File: src/rtl/fpga_plb_cfg_loader.sv
// rtl/fpga_plb_cfg_loader.sv - PLB config loader: stages a word-serial frame, commits it atomically
// Optional checksum word: define FPGA_PLB_CFG_CHK_EN
module fpga_plb_cfg_loader #(
    parameter int         N_LC  = 8,
    parameter int         LUT_W = 16,
    parameter logic [7:0] MAGIC = 8'hA5
) (
    input  logic                         clk_i,
    input  logic                         reset_ni,
    input  logic                         start_i,
    input  logic                         cfg_valid_i,
    input  logic [LUT_W-1:0]             cfg_data_i,
    output logic                         cfg_ready_o,
    output logic [N_LC-1:0][LUT_W-1:0]   plb_config_o,
    output logic                         plb_config_we_o,
    output logic                         plb_mux_sync_o,
    output logic                         plb_mux_carry_o,
    output logic                         done_o,
    output logic                         error_o
);

    localparam int IDX_W = (N_LC > 1) ? $clog2(N_LC) : 1;
    localparam logic [IDX_W-1:0] IDX_LAST = IDX_W'(N_LC - 1);

`ifdef FPGA_PLB_CFG_CHK_EN
    typedef enum logic [2:0] {
        S_IDLE   = 3'd0,
        S_HDR    = 3'd1,
        S_LUT    = 3'd2,
        S_CHK    = 3'd3,
        S_COMMIT = 3'd4,
        S_DONE   = 3'd5,
        S_ERR    = 3'd6
    } state_t;
`else
    typedef enum logic [2:0] {
        S_IDLE   = 3'd0,
        S_HDR    = 3'd1,
        S_LUT    = 3'd2,
        S_COMMIT = 3'd4,
        S_DONE   = 3'd5,
        S_ERR    = 3'd6
    } state_t;
`endif

    state_t                         state_q, state_d;
    logic [IDX_W-1:0]               idx_q, idx_d;
    logic [N_LC-1:0][LUT_W-1:0]     shadow_q, shadow_d;
    logic                           sh_sync_q, sh_sync_d;
    logic                           sh_carry_q, sh_carry_d;
    logic [N_LC-1:0][LUT_W-1:0]     cfg_q, cfg_d;
    logic                           mux_sync_q, mux_sync_d;
    logic                           mux_carry_q, mux_carry_d;
    logic                           we_q, we_d;
`ifdef FPGA_PLB_CFG_CHK_EN
    logic [LUT_W-1:0]               xor_q, xor_d;
`endif

    logic rx_state;
    logic accept;
    logic magic_ok;

    // Ready depends only on being in a receive state; a restart request masks it
    always_comb begin
        rx_state = (state_q == S_HDR) || (state_q == S_LUT);
`ifdef FPGA_PLB_CFG_CHK_EN
        rx_state = rx_state || (state_q == S_CHK);
`endif
        cfg_ready_o = rx_state && !start_i;
        accept      = cfg_valid_i && cfg_ready_o;
        magic_ok    = (cfg_data_i[LUT_W-1 -: 8] == MAGIC);
    end

    // Next-state, frame staging and commit logic
    always_comb begin
        state_d     = state_q;
        idx_d       = idx_q;
        shadow_d    = shadow_q;
        sh_sync_d   = sh_sync_q;
        sh_carry_d  = sh_carry_q;
        cfg_d       = cfg_q;
        mux_sync_d  = mux_sync_q;
        mux_carry_d = mux_carry_q;
        we_d        = 1'b0;
`ifdef FPGA_PLB_CFG_CHK_EN
        xor_d       = xor_q;
`endif
        if (start_i && (rx_state || state_q == S_IDLE ||
                        state_q == S_DONE || state_q == S_ERR)) begin
            // Begin or restart: any partially staged frame is abandoned
            state_d = S_HDR;
            idx_d   = '0;
`ifdef FPGA_PLB_CFG_CHK_EN
            xor_d   = '0;
`endif
        end else begin
            case (state_q)
                S_HDR: begin
                    if (accept) begin
                        if (magic_ok) begin
                            sh_carry_d = cfg_data_i[1];
                            sh_sync_d  = cfg_data_i[0];
                            idx_d      = '0;
`ifdef FPGA_PLB_CFG_CHK_EN
                            xor_d      = cfg_data_i;
`endif
                            state_d    = S_LUT;
                        end else begin
                            state_d = S_ERR;
                        end
                    end
                end
                S_LUT: begin
                    if (accept) begin
                        shadow_d[idx_q] = cfg_data_i;
`ifdef FPGA_PLB_CFG_CHK_EN
                        xor_d = xor_q ^ cfg_data_i;
`endif
                        if (idx_q == IDX_LAST) begin
`ifdef FPGA_PLB_CFG_CHK_EN
                            state_d = S_CHK;
`else
                            state_d = S_COMMIT;
`endif
                        end else begin
                            idx_d = idx_q + 1'b1;
                        end
                    end
                end
`ifdef FPGA_PLB_CFG_CHK_EN
                S_CHK: begin
                    if (accept) begin
                        state_d = (cfg_data_i == xor_q) ? S_COMMIT : S_ERR;
                    end
                end
`endif
                S_COMMIT: begin
                    // Whole frame lands on the PLB in a single edge
                    cfg_d       = shadow_q;
                    mux_sync_d  = sh_sync_q;
                    mux_carry_d = sh_carry_q;
                    we_d        = 1'b1;
                    state_d     = S_DONE;
                end
                S_IDLE, S_DONE, S_ERR: begin
                    state_d = state_q;
                end
                default: begin
                    state_d = S_IDLE;
                end
            endcase
        end
    end

    // State and datapath registers
    always_ff @(posedge clk_i or negedge reset_ni) begin
        if (!reset_ni) begin
            state_q     <= S_IDLE;
            idx_q       <= '0;
            shadow_q    <= '0;
            sh_sync_q   <= 1'b0;
            sh_carry_q  <= 1'b0;
            cfg_q       <= '0;
            mux_sync_q  <= 1'b0;
            mux_carry_q <= 1'b0;
            we_q        <= 1'b0;
        end else begin
            state_q     <= state_d;
            idx_q       <= idx_d;
            shadow_q    <= shadow_d;
            sh_sync_q   <= sh_sync_d;
            sh_carry_q  <= sh_carry_d;
            cfg_q       <= cfg_d;
            mux_sync_q  <= mux_sync_d;
            mux_carry_q <= mux_carry_d;
            we_q        <= we_d;
        end
    end

`ifdef FPGA_PLB_CFG_CHK_EN
    // Running checksum over header and LUT words
    always_ff @(posedge clk_i or negedge reset_ni) begin
        if (!reset_ni) begin
            xor_q <= '0;
        end else begin
            xor_q <= xor_d;
        end
    end
`endif

    assign plb_config_o    = cfg_q;
    assign plb_config_we_o = we_q;
    assign plb_mux_sync_o  = mux_sync_q;
    assign plb_mux_carry_o = mux_carry_q;
    assign done_o          = (state_q == S_DONE);
    assign error_o         = (state_q == S_ERR);

endmodule

File: config.mk
export PLATFORM = asap7
export DESIGN_NAME = fpga_plb_cfg_loader
export DESIGN_NICKNAME = d
export VERILOG_FILES = /design/src/rtl/fpga_plb_cfg_loader.sv
export SDC_FILE = /design/constraint.sdc
export NUM_CORES = 1
export LEC_CHECK = 0
export CORE_MARGIN = 2
export CORE_UTILIZATION = 57
export CORNER = BC
export DETAILED_ROUTE_END_ITERATION = 8
export DONT_BUFFER_PORTS = 1
export PLACE_DENSITY = 0.72
export SLEW_MARGIN = 15
export SYNTH_ARGS = -nofsm -noshare
export SYNTH_HDL_FRONTEND = slang
export SYNTH_SLANG_ARGS = --single-unit
File: constraint.sdc
# times in ps, capacitances in fF
create_clock -name clk_i -period 240 [get_ports clk_i]
set_input_delay 0 -clock clk_i [delete_from_list [all_inputs] [get_ports clk_i]]
set_output_delay 0 -clock clk_i [all_outputs]
set_load 10 [all_outputs]
==> flow_summary.yaml, run 1 <==
synthesis:
  synth.distinct_cells: 26
  synth-warning-count: 1
  synth_top_area_share_pct: 60.07
  avgSynthCellArea_um2: 0.1602
  async_reset_ff_share_pct: 100.0
  synth_cells: 1052
  yosysSeqAreaShare_pct: 60.07
  synth_ff_type: "DFFASRHQNx1"
  synthesis.area_um2: 168.5
  yosys.area.top_type: "DFFASRHQNx1"
  synth_area_leaders: "DFFASRHQNx1 (60%), OA21x2 (8.1%), NAND2x1 (7.0%), NOR2x1 (7.0%), AO21x1 (3.9%)"
  synth-seq-cells: 267
sta:
  fmax_mhz: 4369
  fin_crit_ps: 228.9
  fin_skew_ps: 6.381
  worst_pin_slew_ps: 325.0
  maxSlewHeadroom_pct: -1.556
  min_period_over_period_pct: 95.38
  rsz0062_at_grt: "no"
  finalHoldViolCount: 0
  maxSlewViolCount: 20
  setup_viol: 0
  setup_tns_ps: 0
die:
  fp.dieH_um: 21.19
  dieWidth_um: 21.19
  io_pins: 154
  start_util_pct: 57.87
  rows: 63
  core-area_um2: 291.2
  fp.dieArea_um2: 449.1
routing:
  drt_iter0_markers: 358
  wl_m3_mm: 1.815
  antenna_left: 0
  via_count: 10790
  wl_m2_mm: 1.188
  first_pass_iters: 3
  wl_per_cell_um: 2.298
  detailroute.wirelength.m4_um: 520
  routed_via_density: 6.815
  drc: 0
  wirelength_mm: 3.638
outcome:
  status: "finished, violations left"
  failed_checks: "slew limit"
clock_network:
  cts_tree: "built"
  insertion_delay_ps: 75
  path_clk_slew_ps: 12
  cts_buffers: 29
  clock_path_buffers: 3
  root_buffer: "BUFx4"
  cts.htree.levels: 1
  cts_num_sinks: 267
worst_setup_path:
  reg2reg_to: "shadow_q[13]"
  start_kind: "flop"
  cp.arrival_ps: 288
  path_class: "reg2reg"
  rr_startpoint: "state_q[1]"
  r2r_setup_slack_ps: 11
  crit_fanout: 24
  critPathRequiredTime_ps: 299
  crit_path_end_kind: "flop"
  reg2reg_depth: 7
finish:
  layout-drive-gt1-share_pct: 28.96
  fin_nets: 1461
  area_growth_pct: 17.32
  instances_no_fill: 1583
  diodes: 0
grt:
  grt_pass1_wl_mm: 5.456
  grt_max_degree: 133
  grt-ovfl-total: 0
  grt_pass1_vias: 9517
  grt.total_usage_pct: 9.487
power_and_ir_drop:
  power_density_nw_per_um2: 20280
  max-vdd-ir-drop_v: 0.007357
  leakage_nw: 109.6
hold_path:
  hp-start: "cfg_data_i[10]"
  hold_end: "shadow_q[26]"
  hold_depth: 5
  worstHoldPathType: "in2reg"
placed_design:
  gp_congestion: 0.5607
  dp_hpwl_mm: 2.237
  numPortBuffers: 0
  dp.cells: 1407
flow_run:
  max-cap-violations: 0
-- placed cells by master, fill, tap and decap left out, drive strengths merged, types with 2 or more instances in the layout --
master     Yosys  layout
DFFASRHQN    267     267
TIEHI          1     267
BUF           69     206
INV          141     142
NAND2        135     135
AO21         135     135
OA21         134     134
NOR2         134     134
AND4           8       9
AND5           6       6
AND2           5       5
AND3           5       5
OR3            3       3
OR2            2       2
-- cell families after synthesis --
logic type	Yosys count	share of synthesized area (%)
AO/OA/AOI/OAI	275	16.20
buffers and inverters	210	7.355
flip-flops	267	60.07
other	1	0.02596
AND/OR/NAND/NOR	299	16.35
-- stage by stage --
| step | utilization, % | hold slack, ps | power (W) | setup WS (ps) | instance area (um2) |
|---|---|---|---|---|---|
| 6_report | 67.89 | 3.405 | 0.004009 | 11.10 | 197.7 |
| 4_1_cts | 67.83 | 1.284 | 0.004012 | 4.233 | 197.5 |
| 3_5_place_dp | 62.36 | -8.483 | 0.002730 | 26.18 | 181.6 |
| 2_1_floorplan | - | -16.90 | 0.002658 | 35.11 | 180.1 |
| 3_3_place_gp | 62.36 | -7.343 | 0.002724 | 28.19 | 181.6 |
| 5_1_grt | 67.89 | 0.8113 | 0.004119 | 8.626 | 197.7 |
-- cells in the mapped netlist, types with 2 or more instances --
master       instances
AND2x2               5
AND3x1               5
AND4x1               5
AND4x2               3
AND5x2               6
AO21x1              75
AO21x2              60
BUFx2               46
BUFx3                9
BUFx6f              14
DFFASRHQNx1        267
INVx1              140
NAND2x1            135
NOR2x1             134
OA21x2             134
OR2x2                2
OR3x1                3
-- timing repair --
| item | in CTS | in global routing |
|---|---|---|
| hold buffers | 127 | 0 |
| setup buffers | 0 | 1 |
| endpoints found under the hold margin | 403 | 0 |
| setup endpoints to repair | 0 | 1 |
-- how the worst max path moves through the flow --
stage          startpoint         endpoint  depth (start not counted)
6_report       state_q[1]     shadow_q[13]                          7
5_1_grt        state_q[1]     shadow_q[77]                          7
4_1_cts        state_q[1]     shadow_q[77]                          7
3_5_place_dp   state_q[1]     shadow_q[89]                          6
3_3_place_gp   state_q[1]     shadow_q[90]                          6
2_1_floorplan  state_q[0]  plb_config_o[0]                          8
-- power breakdown --
group	switching (W)	internal, W	leakage (nW)
clock	0.000553	0.000639	5.19
sequential	0.0000805	0.00168	34.5
combinational	0.000746	0.000314	69.9
-- registers in the layout, indices dropped and copies added, names as in the netlist --
name	count
shadow_q	128
sh_carry_q	1
sh_sync_q	1
plb_config_we_o	1
idx_q	3
plb_mux_carry_o	1
plb_config_o	128
state_q	3
plb_mux_sync_o	1
-- area by class of cell --
type / instances / area [um2]
clock buffer: 46 / 6.299
clock inverter: 1 / 0.07290
fill: 1536 / 93.49
inverter: 141 / 6.240
timing repair buffer: 160 / 13.56
multi-input combinational: 575 / 54.95
sequential: 267 / 101.2
tie: 267 / 11.68
tap: 126 / 3.674
-- worst max-delay path, cell delays in order (launching register included) --
cell and delay, ps:
DFFASRHQNx1 54, INVx4 14, AND4x2 37, BUFx3 17
AND5x2 31, BUFx6f 22, AO21x1 18, BUFx2 13
-- metal layers --
metal  track usage (%)  up-vias  part of all wire (%)
M3               20.00      802                    50
M1                   -     3798                     -
M2               21.25     6053                    33
M5               1.854        0                   3.1
M4               3.194      135                    14
M6                   0        0                     0
M7                   0        -                     0
No activity file was read; power rests on OpenSTA's default activity.
==> inputs of run 2 (changes only) <==
BUFFER_PORTS_ARGS = -buffer_cell BUFx2_ASAP7_75t_R   (was default)
CTS_CLUSTER_DIAMETER = 30   (was default)
DONT_BUFFER_PORTS = default   (was 1)
PLACE_DENSITY = 0.77   (was 0.72)
==> flow_summary.yaml, run 2 (synthesized netlist as in run 1, its figures left out) <==
outcome:
  status: "finished, final reports clean"
sta:
  holdWs_ps: 0.5763
  fin_crit_ps: 234.4
  rsz0062_at_grt: "no"
  fmax_mhz: 4267
  setup_tns_ps: 0
  maxSlewHeadroom_pct: 23.14
  maxSlewViolCount: 0
  setup_slack_ps: 5.642
  min_period_over_period_pct: 97.65
  fin_skew_ps: 6.036
  worst_pin_slew_ps: 245.9
  finalHoldViolCount: 0
  setup_viol: 0
clock_network:
  insertion_delay_ps: 75
  post_cts_resized: 0
  clock_path_buffers: 3
  cts_tree: "built"
  cts_buffers: 30
  cts.htree.levels: 1
  root_buffer: "BUFx4"
  cts_num_sinks: 267
  path_clk_slew_ps: 13
worst_setup_path:
  startpoint: "state_q[1]"
  cp_cell_sequence: "INVx4, AND4x2, AND5x2, BUFx6f, NOR2x1, AO21x1, BUFx2"
  crit_path_end_kind: "flop"
  crit_path_top_delay_cell: "DFFASRHQNx1"
  critPathRequiredTime_ps: 309
  cp_num_buf_inv: 3
  path_class: "reg2reg"
  start_kind: "flop"
  crit_family: "simple AND/OR/NAND/NOR gates"
  cp.arrival_ps: 303
  cpPeakStageDelay_ps: 56
  crit_fanout: 32
  rr_startpoint: "state_q[1]"
routing:
  antenna_left: 0
  wl_per_cell_um: 2.167
  drt_iter0_markers: 306
  drc: 0
  via_count: 11280
  first_pass_iters: 5
  routed_via_density: 6.617
  wirelength_mm: 3.693
hold_path:
  worstHoldPathType: "in2async"
die:
  core-area_um2: 291.2
  start_util_pct: 57.87
  rows: 63
  dieWidth_um: 21.19
  io_pins: 154
  fp.dieArea_um2: 449.1
  fp.dieH_um: 21.19
power_and_ir_drop:
  max-vdd-ir-drop_v: 0.007393
  intPower_w: 0.002773
  leakage_nw: 122.6
  p_clk_share_pct: 30.8
  sw_frac_of_total_pct: 33.77
  p_switching_w: 0.001414
  p_seq_share_pct: 41.8
  comb_power_share_pct: 27.4
  power_density_nw_per_um2: 20170
placed_design:
  place_area_um2: 193.6
  gp_congestion: 0.5587
  dp.cells: 1564
  numPortBuffers: 153
  dp_hpwl_mm: 2.393
  post-place-ws_ps: 17.19
finish:
  fin_nets: 1581
  layout-drive-gt1-share_pct: 34.47
  design_area_um2: 207.6
  final_cell_mix: "DFFASRHQNx1 (267), TIEHIx1 (267), BUFx2 (253)"
  diodes: 0
  instances_no_fill: 1704
  area_growth_pct: 23.19
  fillers: 1470
grt:
  grt_pass1_wl_mm: 5.666
  grt_pass1_vias: 9993
  grt-ovfl-total: 0
  grt.total_usage_pct: 9.730
  grt_max_degree: 67
flow_run:
  max-cap-violations: 0
[run 2: changes by cell type in the layout (fill, tap and decap cells not counted), sizes merged]
cell and delta:
AND4 -1, BUF +122, CKINVDC +1, INV -1
[run 2: layer usage]
layer | GRT usage, % | wire length (um)
M2 | 23.08 | 1210
M3 | 19.54 | 1799
M4 | 3.049 | 562
M5 | 2.030 | 120
M6 | 0 | 0
M7 | 0 | 0
[run 2: final timing paths]
check                                    to  slack, ps  cells past startpoint
min                        plb_config_o[52]        0.6                      6
max                           shadow_q[108]          6                      7
min reg2reg                plb_config_o[15]         44                      2
min in group clk_i             shadow_q[24]          2                      5
max reg2reg                   shadow_q[108]          6                      7
max in group asynchronous     shadow_q[124]        123                      6
[run 2: timing repair]
item / in CTS / in global routing
setup endpoints to repair: 0 / 5
hold endpoints to repair: 358 / 0
setup buffers: 0 / 2
hold buffers: 89 / 0
[run 2: power groups by stage]
stage / Clock (W) / Combinational (W) / Sequential (W)
finish: 0.00129 / 0.00115 / 0.00175
detailed placement: 0 / 0.00110 / 0.00178
global route: 0.00135 / 0.00120 / 0.00175
global placement: 0 / 0.00110 / 0.00178
CTS: 0.00129 / 0.00114 / 0.00175
floorplan: 0 / 0.000887 / 0.00177
[run 2: layout make-up]
type                    count  area (um2)  area share (%)
multi-input cells         574       54.85           26.42
flip-flops and latches    267       101.2           48.76
well taps                 126       3.674           1.770
inverters                 141       6.240           3.006
tie cells                 267       11.68           5.626
repair buffers            280       22.64           10.91
clock inverters             1      0.3208          0.1545
clock buffers              48       6.955           3.350
[run 2: metrics by stage]
stage | total power, W | util, %
2_1_floorplan | 0.002658 | -
3_3_place_gp | 0.002878 | 66.50
3_5_place_dp | 0.002884 | 66.50
4_1_cts | 0.004188 | 71.23
5_1_grt | 0.004301 | 71.29
6_report | 0.004187 | 71.29
[run 2: worst register-to-register path: cells and delay by family (launching register included)]
family                 cells  stage delay (ps)
AND/OR/NAND/NOR            3              106
AO/OA/AOI/OAI              1               17
buffers and inverters      3               48
flip-flops                 1               56
